### config.mk
export PLATFORM = asap7
export DESIGN_NAME = mem_port_arbiter_flat
export DESIGN_NICKNAME = d
export VERILOG_FILES = /design/src/rtl/mem_port_arbiter_if.sv /design/src/rtl/mem_port_arbiter.sv /design/src/flat_wrapper.sv
export SDC_FILE = /design/constraint.sdc
export NUM_CORES = 1
export LEC_CHECK = 0
export ABC_AREA = 1
export BUFFER_PORTS_ARGS = -buffer_cell BUFx2_ASAP7_75t_R
export CORE_MARGIN = 3
export CORE_UTILIZATION = 57
export CORNER = BC
export CTS_CLUSTER_SIZE = 8
export DETAILED_ROUTE_END_ITERATION = 8
export PLACE_DENSITY = 0.87
export SYNTH_ARGS = -nofsm -noshare
export SYNTH_HDL_FRONTEND = slang
export SYNTH_SLANG_ARGS = --single-unit
### constraint.sdc
# times in ps, capacitances in fF
create_clock -name clk -period 353 [get_ports clk]
set_clock_uncertainty 20 [all_clocks]
set_input_delay 0 -clock clk [delete_from_list [all_inputs] [get_ports clk]]
set_output_delay 0 -clock clk [all_outputs]
set_load 0.5 [all_outputs]
### src/rtl/mem_port_arbiter_if.sv
`timescale 1ns/1ps
// Request, completion and memory-side signals of the memory port arbiter.
// slave: the arbiter itself; master: the requesters plus the memory macro.
interface mem_port_arbiter_if #(
    parameter int ADDR_W = 13,
    parameter int DATA_W = 8
);
    logic              c_req;
    logic              c_we;
    logic [ADDR_W-1:0] c_addr;
    logic [DATA_W-1:0] c_wdata;
    logic              c_ack;
    logic [DATA_W-1:0] c_rdata;

    logic              l_req;
    logic              l_we;
    logic [ADDR_W-1:0] l_addr;
    logic [DATA_W-1:0] l_wdata;
    logic              l_lock;
    logic              l_ack;
    logic [DATA_W-1:0] l_rdata;

    logic [ADDR_W-1:0] mem_addr;
    logic [DATA_W-1:0] mem_wdata;
    logic              mem_we;
    logic              mem_re;
    logic [DATA_W-1:0] mem_rdata;

    logic [1:0]        grant;
    logic              busy;

    modport slave (
        input  c_req, c_we, c_addr, c_wdata,
        input  l_req, l_we, l_addr, l_wdata, l_lock,
        input  mem_rdata,
        output c_ack, c_rdata, l_ack, l_rdata,
        output mem_addr, mem_wdata, mem_we, mem_re,
        output grant, busy
    );

    modport master (
        output c_req, c_we, c_addr, c_wdata,
        output l_req, l_we, l_addr, l_wdata, l_lock,
        output mem_rdata,
        input  c_ack, c_rdata, l_ack, l_rdata,
        input  mem_addr, mem_wdata, mem_we, mem_re,
        input  grant, busy
    );
endinterface

### src/rtl/mem_port_arbiter.sv
`timescale 1ns/1ps
// Shares the single-port program/data memory between the CPU controller
// (port C) and the program loader/debug port (port L).
module mem_port_arbiter #(
    parameter int ADDR_W   = 13,
    parameter int DATA_W   = 8,
    parameter int READ_LAT = 1
) (
    input  logic              clk,
    input  logic              rst,
    mem_port_arbiter_if.slave bus
);
    typedef enum logic [1:0] {IDLE, ACCESS, WAIT, ACK} state_t;

    state_t            state;
    logic              win_l;
    logic              last_l;
    logic              lock_flag;
    logic [2:0]        cnt;
    logic              pick_l;
    logic              pick_c;
    logic              sel_we;
    logic [ADDR_W-1:0] sel_addr;
    logic [DATA_W-1:0] sel_wdata;

    // Winner for this IDLE cycle: held lock, then sole requester, then
    // the port that did not own the previous access.
    always_comb begin
        pick_l    = bus.l_req & (lock_flag | ~bus.c_req | ~last_l);
        pick_c    = bus.c_req & ~pick_l;
        sel_we    = pick_l ? bus.l_we    : bus.c_we;
        sel_addr  = pick_l ? bus.l_addr  : bus.c_addr;
        sel_wdata = pick_l ? bus.l_wdata : bus.c_wdata;
    end

    // Access sequencer; every output is a register driven from here.
    always_ff @(posedge clk) begin
        if (!rst) begin
            state         <= IDLE;
            win_l         <= 1'b0;
            last_l        <= 1'b1;
            lock_flag     <= 1'b0;
            cnt           <= '0;
            bus.c_ack     <= 1'b0;
            bus.l_ack     <= 1'b0;
            bus.c_rdata   <= '0;
            bus.l_rdata   <= '0;
            bus.mem_addr  <= '0;
            bus.mem_wdata <= '0;
            bus.mem_we    <= 1'b0;
            bus.mem_re    <= 1'b0;
            bus.grant     <= 2'b00;
            bus.busy      <= 1'b0;
        end else begin
            unique case (state)
                IDLE: begin
                    if (!bus.l_req) begin
                        lock_flag <= 1'b0;
                    end
                    if (pick_l | pick_c) begin
                        win_l         <= pick_l;
                        bus.mem_addr  <= sel_addr;
                        bus.mem_wdata <= sel_wdata;
                        bus.mem_we    <= sel_we;
                        bus.mem_re    <= ~sel_we;
                        bus.grant     <= pick_l ? 2'b10 : 2'b01;
                        bus.busy      <= 1'b1;
                        state         <= ACCESS;
                    end
                end
                ACCESS: begin
                    bus.mem_we <= 1'b0;
                    bus.mem_re <= 1'b0;
                    if (bus.mem_we) begin
                        bus.c_ack <= ~win_l;
                        bus.l_ack <= win_l;
                        state     <= ACK;
                    end else begin
                        cnt   <= 3'(READ_LAT - 1);
                        state <= WAIT;
                    end
                end
                WAIT: begin
                    if (cnt == 3'd0) begin
                        if (win_l) begin
                            bus.l_rdata <= bus.mem_rdata;
                        end else begin
                            bus.c_rdata <= bus.mem_rdata;
                        end
                        bus.c_ack <= ~win_l;
                        bus.l_ack <= win_l;
                        state     <= ACK;
                    end else begin
                        cnt <= cnt - 3'd1;
                    end
                end
                ACK: begin
                    bus.c_ack <= 1'b0;
                    bus.l_ack <= 1'b0;
                    bus.grant <= 2'b00;
                    bus.busy  <= 1'b0;
                    last_l    <= win_l;
                    lock_flag <= win_l & bus.l_lock;
                    state     <= IDLE;
                end
            endcase
        end
    end
endmodule

### src/flat_wrapper.sv
// flat-port wrapper written by rule: the top's interface ports become plain ports
module mem_port_arbiter_flat 
#(
    parameter int ADDR_W   = 13,
    parameter int DATA_W   = 8,
    parameter int READ_LAT = 1
)
  (clk, rst, bus_c_req, bus_c_we, bus_c_addr, bus_c_wdata, bus_l_req, bus_l_we, bus_l_addr, bus_l_wdata, bus_l_lock, bus_mem_rdata, bus_c_ack, bus_c_rdata, bus_l_ack, bus_l_rdata, bus_mem_addr, bus_mem_wdata, bus_mem_we, bus_mem_re, bus_grant, bus_busy);
  mem_port_arbiter_if #(.ADDR_W(ADDR_W), .DATA_W(DATA_W)) bus_i ();
  input  logic clk;
  input  logic rst;
  input wire logic [$bits(bus_i.c_req)-1:0] bus_c_req;
  input wire logic [$bits(bus_i.c_we)-1:0] bus_c_we;
  input wire logic [$bits(bus_i.c_addr)-1:0] bus_c_addr;
  input wire logic [$bits(bus_i.c_wdata)-1:0] bus_c_wdata;
  input wire logic [$bits(bus_i.l_req)-1:0] bus_l_req;
  input wire logic [$bits(bus_i.l_we)-1:0] bus_l_we;
  input wire logic [$bits(bus_i.l_addr)-1:0] bus_l_addr;
  input wire logic [$bits(bus_i.l_wdata)-1:0] bus_l_wdata;
  input wire logic [$bits(bus_i.l_lock)-1:0] bus_l_lock;
  input wire logic [$bits(bus_i.mem_rdata)-1:0] bus_mem_rdata;
  output wire logic [$bits(bus_i.c_ack)-1:0] bus_c_ack;
  output wire logic [$bits(bus_i.c_rdata)-1:0] bus_c_rdata;
  output wire logic [$bits(bus_i.l_ack)-1:0] bus_l_ack;
  output wire logic [$bits(bus_i.l_rdata)-1:0] bus_l_rdata;
  output wire logic [$bits(bus_i.mem_addr)-1:0] bus_mem_addr;
  output wire logic [$bits(bus_i.mem_wdata)-1:0] bus_mem_wdata;
  output wire logic [$bits(bus_i.mem_we)-1:0] bus_mem_we;
  output wire logic [$bits(bus_i.mem_re)-1:0] bus_mem_re;
  output wire logic [$bits(bus_i.grant)-1:0] bus_grant;
  output wire logic [$bits(bus_i.busy)-1:0] bus_busy;
  assign bus_i.c_req = bus_c_req;
  assign bus_i.c_we = bus_c_we;
  assign bus_i.c_addr = bus_c_addr;
  assign bus_i.c_wdata = bus_c_wdata;
  assign bus_i.l_req = bus_l_req;
  assign bus_i.l_we = bus_l_we;
  assign bus_i.l_addr = bus_l_addr;
  assign bus_i.l_wdata = bus_l_wdata;
  assign bus_i.l_lock = bus_l_lock;
  assign bus_i.mem_rdata = bus_mem_rdata;
  assign bus_c_ack = bus_i.c_ack;
  assign bus_c_rdata = bus_i.c_rdata;
  assign bus_l_ack = bus_i.l_ack;
  assign bus_l_rdata = bus_i.l_rdata;
  assign bus_mem_addr = bus_i.mem_addr;
  assign bus_mem_wdata = bus_i.mem_wdata;
  assign bus_mem_we = bus_i.mem_we;
  assign bus_mem_re = bus_i.mem_re;
  assign bus_grant = bus_i.grant;
  assign bus_busy = bus_i.busy;
  mem_port_arbiter #(.ADDR_W(ADDR_W), .DATA_W(DATA_W), .READ_LAT(READ_LAT)) u_core (.clk(clk), .rst(rst), .bus(bus_i));
endmodule
-- Word level (Yosys, flattened, before mapping)
Index checks and enable logic that the tools add are counted.
- add/sub/neg operators: 1
- multipliers: 0
- equality and inequality tests: 9
- reductions and logical operators: 15
- multiplexer cells: 27
- bitwise operators: 11
- shifts and indexed selects: 0
- div/mod/pow operators: 0
- magnitude comparators: 0
- operators by type and width (cell ; number):
    13-bit 2-to-1 mux ; 1
    3-bit AND reduction ; 4
    1-bit 2-to-1 mux ; 10
    2-bit AND reduction ; 5
    2-bit 2-to-1 mux ; 4
    8-bit 2-to-1 mux ; 1
    1-bit one-hot mux with 2 select lines ; 4
    2-bit one-hot mux with 4 select lines ; 1
    3-bit 2-to-1 mux ; 2
    2-bit by 1-bit != test with 1-bit output (second input constant) ; 3
    2-bit != test (second input constant) ; 3
    1-bit one-hot mux with 3 select lines ; 2
    3-bit one-hot mux with 2 select lines ; 1
    2-bit nonzero test ; 3
    1-bit NOT ; 5
    2-bit == test (second input constant) ; 2
    2-bit one-hot mux with 2 select lines ; 1
    1-bit AND ; 3
    3-bit zero test ; 1
    1-bit bitwise OR ; 3
    3-bit nonzero test ; 1
    3-bit by 1-bit subtractor with 3-bit output (second input constant) ; 1
    2-bit by 1-bit == test with 1-bit output (second input constant) ; 1
    2-bit zero test ; 1
- bits in read-only memories: 0
- logic and storage cells: 78
- RAM bits: 0
- bits in latches: 0
- memories kept: 0
- bits of input ports: 57
- register bits: 52

-- Logic depth before layout (Yosys ltp)
Gate-level depths: netlist of the first run.
- word-level depth: 9
- mapped depth: 7
- gate-level depth less buffers: 6

-- Worst setup path before layout of the first run
No wires, ideal clock.
- kind: register to register
- start: register u_core.state[0]
- end: register u_core.bus.l_rdata[3] (netlist name)
- library setup time: 13.9 ps
- cell stages (with the launch flop): 8
- arrival: 161.0 ps
- buffers on the path: 1
- setup slack: 158.1 ps
- path through: DFFHQNx1 -> INVx2 -> NOR2x2 -> INVx2 -> NOR2x1 -> BUFx3 -> AO21x1 -> AOI21x1
- cells in the longest elaborated chain, start to end: 2
- ends and longest elaborated chain (item ; RTL line ; source):
    start: declaration ; mem_port_arbiter.sv:15 ; state_t state;
    start signal: assignment ; mem_port_arbiter.sv:39 ; state <= IDLE;
    start signal: assignment ; mem_port_arbiter.sv:68 ; state <= ACCESS;
    start signal: assignment ; mem_port_arbiter.sv:77 ; state <= ACK;
    2-bit == test ; mem_port_arbiter.sv:55 ; unique case (state)
    3-bit AND reduction (no line) ; n/a ;
No other way between the ends.
A chain may end at the register's enable or synchronous reset.

-- Worst setup path after layout of the first run
- start: register u_core.state[1]
- end: register u_core.bus.mem_addr[11] (netlist name)
- cells in the longest elaborated chain, start to end: 2
- ends and longest elaborated chain (item ; RTL line):
    2-bit zero test ; mem_port_arbiter.sv:55
    2-bit AND reduction (no line) ; n/a
No other way between the ends.

==> results of run 1 <==
cell type report:
class,count,area share [%]
timing repair buffer,328,35.91
multi-input combinational,205,33.25
sequential,52,22.73
inverter,69,4.612
tap,60,2.623
clock buffer,5,0.5464
clock inverter,3,0.3279
per-stage QoR:
step                      util [%]  power (mW)  hold slack [ps]  area [sq um]  cells
after global routing         96.52      0.6125           -13.81         66.70    722
final                        96.52      0.6027           -15.70         66.70    722
after detailed placement     71.94      0.4187           -2.436         49.72    489
after CTS                    83.65      0.5419           -42.12         57.81    600
after floorplan                  -      0.3818           -15.69         42.14    344
after global placement       71.94      0.4168           -2.804         49.72    489
per-layer routing:
metal	vias up	track usage [%]	wire length, um
M7	-	0	0
M6	0	0	0
M5	2	3.122	153
M4	101	4.519	272
M3	500	13.28	933
M2	2437	11.84	469
M1	1713	-	-
cell families (layout without fill, tap and decap cells):
kind of cell           after synthesis  in the layout  synth area share (%)
and+or+nand+nor                     97             97                 24.36
buffers and inverters               87            405                 11.38
AOI/OAI and AO/OA                  108            108                 28.27
DFF                                 52             52                 35.99
worst max-delay path, stage by stage, from the launching register on:
cell and delay (ps):
DFFHQNx1 68, NAND2x2 35, NOR2x2 60, AND2x4 42
NAND2x1 13, BUFx2 15, AOI21x1 7, BUFx2 18
BUFx2 14
sequential cells by signal, indices dropped and copies added (netlist names), 2 cells and up:
register,flops
u_core.bus.c_rdata,8
u_core.bus.grant,2
u_core.bus.l_rdata,8
u_core.bus.mem_addr,13
u_core.bus.mem_wdata,8
u_core.cnt,3
u_core.state,2
cell usage after synthesis (all sizes together), types with 3 or more instances:
cell	instances
BUF	18
NOR2	36
OAI21	15
DFFHQN	52
AND2	6
NAND2	29
NAND3	21
AO21	23
AND3	3
INV	69
AOI21	64
OA21	5
worst paths after layout:
kind                             endpoint  slack [ps]
setup / recovery  u_core.bus.mem_addr[11]          54
setup reg to reg  u_core.bus.mem_addr[11]          54
hold / removal     u_core.bus.mem_addr[9]         -16
hold reg to reg             u_core.cnt[2]          22
where the power goes:
part           leakage [nW]  switching (mW)  internal, mW  total, mW
Combinational          32.0           0.124         0.113      0.237
Clock                 0.364          0.0814        0.0249      0.106
Sequential             8.45          0.0131         0.247      0.260
==> out/qor.csv, run 1 <==
stage,metric,value,unit
outcome,status,finished with violations,
outcome,violations,negative hold slack,
route,drt_iter0_drc,73,
setup_path,crit_type,flip-flop to flip-flop,
sta,worst_pin_slew,139.4,ps
min_path,worstHoldStart,bus_l_addr[9],
global_routing,grt_max_degree,33,
sta,hold-worst-slack,-15.70,ps
sta,setup_viol,0,
cts,cts.sink_count,52,
setup_path,critPathMaxFanout,27,
cts,clockBufferDepth,2,
setup_path,startpoint_type,flip-flop,
setup_path,crit_required,379,ps
cts,cts_hold_buffers,103,
logic_synthesis,synth_seq_area_share,35.99,%
logic_synthesis,synth_area_leader_cell,DFFHQNx1,
cells_and_area,drive_above_1_share,53.63,%
sta,rsz0062_at_grt,no,
logic_synthesis,syn_area,42.14,sq um
sta,tns,0,ps
floorplanning,core_area,69.11,sq um
logic_synthesis,synth_area_leaders,"DFFHQNx1 (36%), AOI21x1 (18%), NAND3x1 (8.0%), NOR2x1 (7.1%), INVx1 (6.9%)",
sta,fin_crit,299.1,ps
power_and_ir_drop,vdd_ir_drop_max,3.080,mV
logic_synthesis,synthCells,344,
min_path,min-delay-path-class,primary input to flip-flop,
logic_synthesis,ys_types,23,
logic_synthesis,synthArstFlopShare,0,%
route,drt_wl_total,1827,um
floorplanning,die_width,14.60,um
floorplanning,design.die.area,213.1,sq um
floorplanning,start_util,60.97,%
logic_synthesis,synth-seq-cells,52,
global_routing,gr-usage-all-layers,6.689,%
run,cap_violations,0,
cells_and_area,antenna_cells,0,
cells_and_area,areaGrowthSynthToFinish,58.31,%
cells_and_area,multi_input_area,22.18,sq um
setup_path,r2r_cells,8,
logic_synthesis,synth_flop_cell,DFFHQNx1,
floorplanning,dieHeight,14.60,um
route,remaining_drc_errors,0,
cells_and_area,seq_area,15.16,sq um
cts,ctsHtreeMaxLevel,2,
route,vias,4753,
cells_and_area,mostFrequentLayoutCell,BUFx2,
placed_design,io_buffers,100,
global_routing,grt-ovfl-total,0,
logic_synthesis,yosys.area.top_type_share,35.99,%
sta,finalCritPeriodShare,84.73,%
route,wl_per_cell,2.530,um
sta,drv_slew,0,
global_routing,grt_pass1_vias,3592,
route,drt_pass1_iterations,4,
cts,clk_latency,46,ps
cts,post-cts-setup-buffer-count,0,
route,vias_per_cell,6.583,
placed_design,hpwl,788.6,um
cts,clkTransAtPathRegs,40,ps
cells_and_area,final_nets,718,
setup_path,critPathArrivalTime,325,ps
cells_and_area,final_cell_mix,"BUFx2 (330), INVx1 (65), AOI21x1 (64)",
cts,cts-root-buf,BUFx2,
power_and_ir_drop,p_leak,40.80,nW
logic_synthesis,synth.avg_cell_area,0.1225,sq um
setup_path,r2r-start,u_core.state[1],
floorplanning,rows,30,
setup_path,startpoint,u_core.state[1],
placed_design,gp_congestion,0.5134,
power_and_ir_drop,p_per_area,9036,nW/um^2
sta,fmax,3.343,GHz
global_routing,grt_pass1_wl,1834,um
setup_path,critPathCaptureType,flip-flop,
cts,cts_buffers,5,
min_path,hold_path_depth,7,
placed_design,post-place-ws,101.4,ps
sta,setup_slack,53.91,ps
sta,slew_headroom,56.44,%
cts,cts_resized,0,
logic_synthesis,synth_nets,401,
cells_and_area,num-fill-cells,120,
route,ant_nets,0,
logic_synthesis,ys_warn_count,1,
floorplanning,ioPinCount,101,
sta,hold_viol_final,10,
cts,cts_tree,done,
Note: power is estimated with default switching activity, not from simulation.
==> run 2: changes to the inputs <==
- ABC_AREA: 1 -> 0
- CORE_UTILIZATION: 57 -> 52
- PLACE_DENSITY: 0.87 -> 0.82
- clock period: 353 -> 300 ps (I/O delays scaled with it)
==> out/qor.csv, run 2 <==
stage,metric,value,unit,change
outcome,status,"finished, final reports clean",,
cells_and_area,regMostFlops,u_core.bus.mem_addr,,
floorplanning,ioPinCount,101,,unchanged
cts,cts-root-buf,BUFx2,,
cts,clk_latency,44,ps,-2 ps
logic_synthesis,synthCells,308,,-10%
cells_and_area,final_cell_area,60.00,sq um,-10%
sta,hold-worst-slack,3.045,ps,+18.74 ps
route,vias_per_cell,6.475,,-1.6%
setup_path,cp_cell_sequence,"OA211x2, NOR2x1, AO21x1, BUFx2, OA21x2, BUFx2",,
setup_path,cpPeakStageDelay,89,ps,+21 ps
cells_and_area,antenna_cells,0,,unchanged
placed_design,gp_congestion,0.5319,,+3.6%
logic_synthesis,yosysMostFrequentCell,INVx1,,
min_path,worstHoldStart,bus_mem_rdata[2],,
route,ant_nets,0,,unchanged
logic_synthesis,ys_warn_count,1,,unchanged
global_routing,grt_pass1_wl,1647,um,-10%
cts,cts_tree,done,,
sta,rsz0062_at_grt,no,,
logic_synthesis,synth_nets,365,,-9.0%
setup_path,startpoint_type,flip-flop,,
floorplanning,die_width,14.54,um,-0.36%
sta,finalCritPeriodShare,96.66,%,+12 points
setup_path,r2r-start,u_core.state[0],,
setup_path,r2r_cells,6,,-2
power_and_ir_drop,p_per_area,11790,nW/um^2,+30%
logic_synthesis,yosys.area.top_type_share,39.94,%,+4.0 points
sta,hold_viol_final,0,,-10
floorplanning,core_area,68.67,sq um,-0.63%
logic_synthesis,synth_seq_area_share,39.94,%,+4.0 points
placed_design,place_area,44.38,sq um,-11%
global_routing,grt_pass1_vias,3294,,-8.3%
cells_and_area,final_nets,653,,-9.1%
floorplanning,dieHeight,14.54,um,-0.36%
cells_and_area,areaGrowthSynthToFinish,58.03,%,
global_routing,grt_max_degree,52,,+58%
sta,setup_viol,0,,unchanged
route,vias,4254,,-10%
min_path,min-delay-path-class,primary input to flip-flop,,
placed_design,io_buffers,100,,unchanged
placed_design,hpwl,741.6,um,-6.0%
cts,cts_resized,0,,unchanged
logic_synthesis,netlist_top_cells_count,"INVx1 (53), DFFHQNx1 (52), AO21x1 (29)",,
sta,fmax,3.449,GHz,+3.1%
logic_synthesis,synth_area_leader_cell,DFFHQNx1,,
power_and_ir_drop,vdd_ir_drop_max,3.861,mV,+25%
cells_and_area,final_cell_mix,"BUFx2 (310), INVx1 (53), DFFHQNx1 (52)",,
sta,slew_headroom,60.23,%,+3.8 points
sta,tns,0,ps,unchanged
logic_synthesis,ys_types,28,,+22%
global_routing,gr-usage-all-layers,6.131,%,-0.56 points
logic_synthesis,synth_flop_cell,DFFHQNx1,,
setup_path,critPathCaptureType,flip-flop,,
logic_synthesis,synthArstFlopShare,0,%,unchanged
cts,ctsHtreeMaxLevel,2,,unchanged
logic_synthesis,synth.avg_cell_area,0.1233,sq um,+0.64%
logic_synthesis,synth_area_leaders,"DFFHQNx1 (40%), OA21x2 (7.5%), AO21x1 (6.7%), NOR2x1 (6.5%), INVx1 (6.1%)",,
floorplanning,rows,30,,unchanged
cts,clockBufferDepth,2,,unchanged
setup_path,crit_type,flip-flop to flip-flop,,
floorplanning,design.die.area,211.5,sq um,-0.72%
route,drt_wl_total,1495,um,-18%
sta,fin_crit,290.0,ps,-9.108 ps
power_and_ir_drop,p_leak,36.90,nW,-9.6%
route,wl_per_cell,2.275,um,-10%
power_and_ir_drop,power,0.7074,mW,+17%
run,cap_violations,0,,unchanged
cells_and_area,drive_above_1_share,62.48,%,+8.9 points
route,drt_pass1_iterations,4,,unchanged
setup_path,critPathMaxFanout,27,,unchanged
logic_synthesis,syn_area,37.97,sq um,-9.9%
logic_synthesis,synth-seq-cells,52,,unchanged
setup_path,crit_required,316,ps,-63 ps
cells_and_area,num-fill-cells,217,,+81%
setup_path,critPathArrivalTime,306,ps,-19 ps
cells_and_area,largest_reg_flops,13,,unchanged
setup_path,startpoint,u_core.state[0],,
setup_path,worst_path_max_delay_cell,OA211x2,,
floorplanning,start_util,55.29,%,-5.7 points
route,remaining_drc_errors,0,,unchanged
route,drt_iter0_drc,114,,+56%
min_path,hold_path_depth,6,,-1
cts,cts_buffers,5,,unchanged
cts,clkTransAtPathRegs,35,ps,-6 ps
global_routing,grt-ovfl-total,0,,unchanged
cts,cts.sink_count,52,,unchanged
sta,drv_slew,0,,unchanged
setup_path,cp_common_cell,BUFx2,,
sta,worst_pin_slew,127.3,ps,-12.12 ps
cells_and_area,mostFrequentLayoutCell,BUFx2,,
[run 2: changes by cell type after synthesis, moves of 4 or more]
cell / previous run / this run
AOI21x1: 64 / 4
OA21x2: 5 / 28
AND4x1: 1 / 22
NAND3x1: 21 / 1
OA211x2: 0 / 19
OAI21x1: 15 / 1
INVx1: 66 / 53
NAND2x1: 28 / 19
AO21x1: 23 / 29
NOR2x1: 34 / 28
BUFx6f: 2 / 6
[run 2: worst max-delay path, delay by kind of cell (launching register included)]
family	cells	cell delay, ps
flops	1	80
compound gates	3	120
simple gates	1	19
buf+inv	2	27
[run 2: worst paths after layout]
path                            slack, ps                     end
worst max-delay path                   10  u_core.bus.mem_addr[3]
worst min-delay path                    3   u_core.bus.l_rdata[2]
worst max register to register         10  u_core.bus.mem_addr[3]
worst min register to register         34        u_core.bus.c_ack
[run 2: logic make-up after synthesis]
logic type	Yosys count	share of synthesized area, %
and+or+nand+nor	89	21.93
xor gates and xnor gates	1	0.4224
DFF	52	39.94
buffers and inverters	78	13.21
AOI/OAI and AO/OA	88	24.50
[run 2: layer usage]
metal | track usage (%) | part of all wire [%] | wire length, um
M7 | 0 | 0.33 | 5
M6 | 0 | 0.067 | 1
M5 | 4.874 | 11 | 163
M4 | 3.106 | 11 | 160
M3 | 11.84 | 51 | 758
M2 | 10.37 | 27 | 406
[run 2: power by group]
part / switching (mW) / internal [mW]
Sequential: 0.0241 / 0.297
Combinational: 0.108 / 0.150
Clock: 0.0883 / 0.0409
[run 2: cell type report]
type | count | area [sq um] | area share, %
Timing Repair Buffer | 305 | 22.23 | 37.06
Clock inverter | 1 | 0.07290 | 0.1215
Multi-Input combinational cell | 178 | 17.79 | 29.65
Clock buffer | 7 | 0.5978 | 0.9964
Inverter | 54 | 2.391 | 3.985
Sequential cell | 52 | 15.16 | 25.27
Tap cell | 60 | 1.750 | 2.916
[run 2: repair_timing]
action / CTS / global route
hold buffers: 104 / 101
setup buffers: 0 / 0
endpoints found under the hold margin: 49 / 33
[run 2: stage by stage]
| stage | utilization [%] | setup WS, ps | instances |
|---|---|---|---|
| 5_1_grt | 87.37 | 6.035 | 657 |
| 4_1_cts | 76.65 | 39.40 | 556 |
| 3_3_place_gp | 64.63 | 40.05 | 444 |
| 6_report | 87.37 | 10.02 | 657 |
| 2_1_floorplan | - | 111.2 | 308 |
| 3_5_place_dp | 64.63 | 37.00 | 444 |
==> run 3: changes to the inputs <==
- CORE_UTILIZATION: 52 -> 55
- PLACE_DENSITY: 0.82 -> 0.86
- clock period: 300 -> 360 ps (I/O delays scaled with it)
==> out/qor.csv, run 3 (synthesized netlist as in run 2, its figures left out) <==
stage,metric,value,unit,change
cells_and_area,mostFrequentLayoutCell,BUFx2,,
floorplanning,core_area,64.69,sq um,-5.8%
sta,fmax,3.456,GHz,+0.21%
placed_design,place_area,44.32,sq um,-0.13%
cts,cts_tree,done,,
sta,rsz0062_at_grt,no,,
floorplanning,design.die.area,204.7,sq um,-3.2%
sta,tns,0,ps,unchanged
power_and_ir_drop,p_per_area,10580,nW/um^2,-10%
cts,ctsHtreeMaxLevel,2,,unchanged
setup_path,critPathMaxFanout,27,,unchanged
route,vias_per_cell,6.742,,+4.1%
route,wl_per_cell,2.496,um,+9.7%
route,vias,4389,,+3.2%
sta,fin_crit,289.4,ps,-0.6083 ps
cells_and_area,areaGrowthSynthToFinish,58.26,%,
cells_and_area,final_cell_area,60.08,sq um,+0.15%
sta,setup_viol,0,,unchanged
floorplanning,rows,29,,-3.3%
cells_and_area,drive_above_1_share,62.23,%,-0.25 points
placed_design,hpwl,753.9,um,+1.7%
cells_and_area,largest_reg_flops,13,,unchanged
cts,cts_resized,0,,unchanged
route,drt_pass1_iterations,4,,unchanged
cts,cts_hold_buffers,104,,unchanged
route,ant_nets,0,,unchanged
route,drt_wl_total,1625,um,+8.7%
route,drt_iter0_drc,85,,-25%
min_path,min-delay-path-class,primary input to flip-flop,,
power_and_ir_drop,power,0.6359,mW,-10%
sta,finalCritPeriodShare,80.38,%,-16 points
route,wl_m2,456,um,+12%
cts,clkTransAtPathRegs,37,ps,+3 ps
cts,clk_latency,44,ps,about the same
cells_and_area,regMostFlops,u_core.bus.mem_addr,,
floorplanning,dieHeight,14.31,um,-1.6%
setup_path,critPathArrivalTime,307,ps,about the same
cts,clockBufferDepth,2,,unchanged
setup_path,crit_required,378,ps,+61 ps
cells_and_area,final_nets,649,,-0.61%
power_and_ir_drop,p_leak,37.21,nW,+0.84%
floorplanning,ioPinCount,101,,unchanged
cts,cts-root-buf,BUFx2,,
run,cap_violations,0,,unchanged
sta,slew_headroom,54.32,%,-5.9 points
cts,cts.sink_count,52,,unchanged
sta,hold_viol_final,0,,unchanged
setup_path,crit_type,flip-flop to flip-flop,,
floorplanning,die_width,14.31,um,-1.6%
cts,cts_buffers,5,,unchanged
route,m3WireLength,825,um,+8.8%
cts,post-cts-setup-buffer-count,0,,unchanged
global_routing,gr-usage-all-layers,6.698,%,+0.57 points
floorplanning,start_util,58.69,%,+3.4 points
global_routing,grt_pass1_wl,1760,um,+6.9%
sta,worst_pin_slew,146.2,ps,+18.91 ps
setup_path,startpoint_type,flip-flop,,
route,m4_length,182,um,+14%
placed_design,io_buffers,100,,unchanged
cells_and_area,antenna_cells,0,,unchanged
setup_path,critPathCaptureType,flip-flop,,
power_and_ir_drop,vdd_ir_drop_max,3.470,mV,-10%
global_routing,grt-ovfl-total,0,,unchanged
sta,drv_slew,0,,unchanged
global_routing,grt_pass1_vias,3444,,+4.6%
global_routing,grt_max_degree,52,,unchanged
route,remaining_drc_errors,0,,unchanged
cells_and_area,final_cell_mix,"BUFx2 (306), INVx1 (53), DFFHQNx1 (52)",,
placed_design,gp_congestion,0.5233,,-1.6%
outcome,status,"finished, final reports clean",,
[run 3: cell types whose count changed in the layout (fill, tap and decap cells not counted)]
cell and change:
BUFx12 +1, BUFx2 -4, BUFx24 +1, BUFx4f -2
[run 3: through the flow]
step / instances / setup slack [ps] / util [%] / hold slack, ps
floorplan: 308 / 171.2 / - / -14.97
global placement: 442 / 99.96 / 68.51 / 3.505
detailed placement: 442 / 96.57 / 68.51 / 3.670
CTS: 554 / 98.73 / 81.95 / -40.46
global route: 651 / 65.87 / 92.88 / 0.1346
finish: 651 / 70.63 / 92.88 / 0.6453
[run 3: power by group]
group          total [mW]  internal (mW)  switching [mW]
registers           0.268          0.247          0.0205
clock network       0.153         0.0771          0.0756
logic               0.216          0.123          0.0922
[run 3: worst paths after layout]
| check | depth (start not counted) | slack [ps] | to | startpoint |
|---|---|---|---|---|
| worst min-delay path | 6 | 0.6 | u_core.bus.mem_addr[11] | bus_l_addr[11] |
| worst min register to register | 2 | 35 | u_core.bus.l_ack | u_core.bus.l_ack |
| worst max register to register | 6 | 71 | u_core.bus.mem_addr[4] | u_core.state[0] |
| worst max-delay path | 6 | 71 | u_core.bus.mem_addr[4] | u_core.state[0] |
[run 3: area by class of cell]
| class | instances | area [sq um] |
|---|---|---|
| Timing Repair Buffer | 301 | 21.94 |
| Sequential cell | 52 | 15.16 |
| Clock buffer | 7 | 1.035 |
| Clock inverter | 1 | 0.07290 |
| Fill cell | 166 | 4.607 |
| Multi-Input combinational cell | 178 | 17.79 |
| Inverter | 54 | 2.391 |
| Tap cell | 58 | 1.691 |
[run 3: critical path, stage by stage (launching register included)]
cell	delay (ps)
DFFHQNx1	83
OA211x2	92
NOR2x1	18
AO21x1	15
BUFx2	14
OA21x2	15
BUFx2	14
[run 3: routing by layer]
metal  GRT usage [%]  share of wire (%)
M5             4.135                9.8
M7                 0                  0
M4             3.257                 11
M6                 0                  0
M3             14.13                 51
M2             11.15                 28
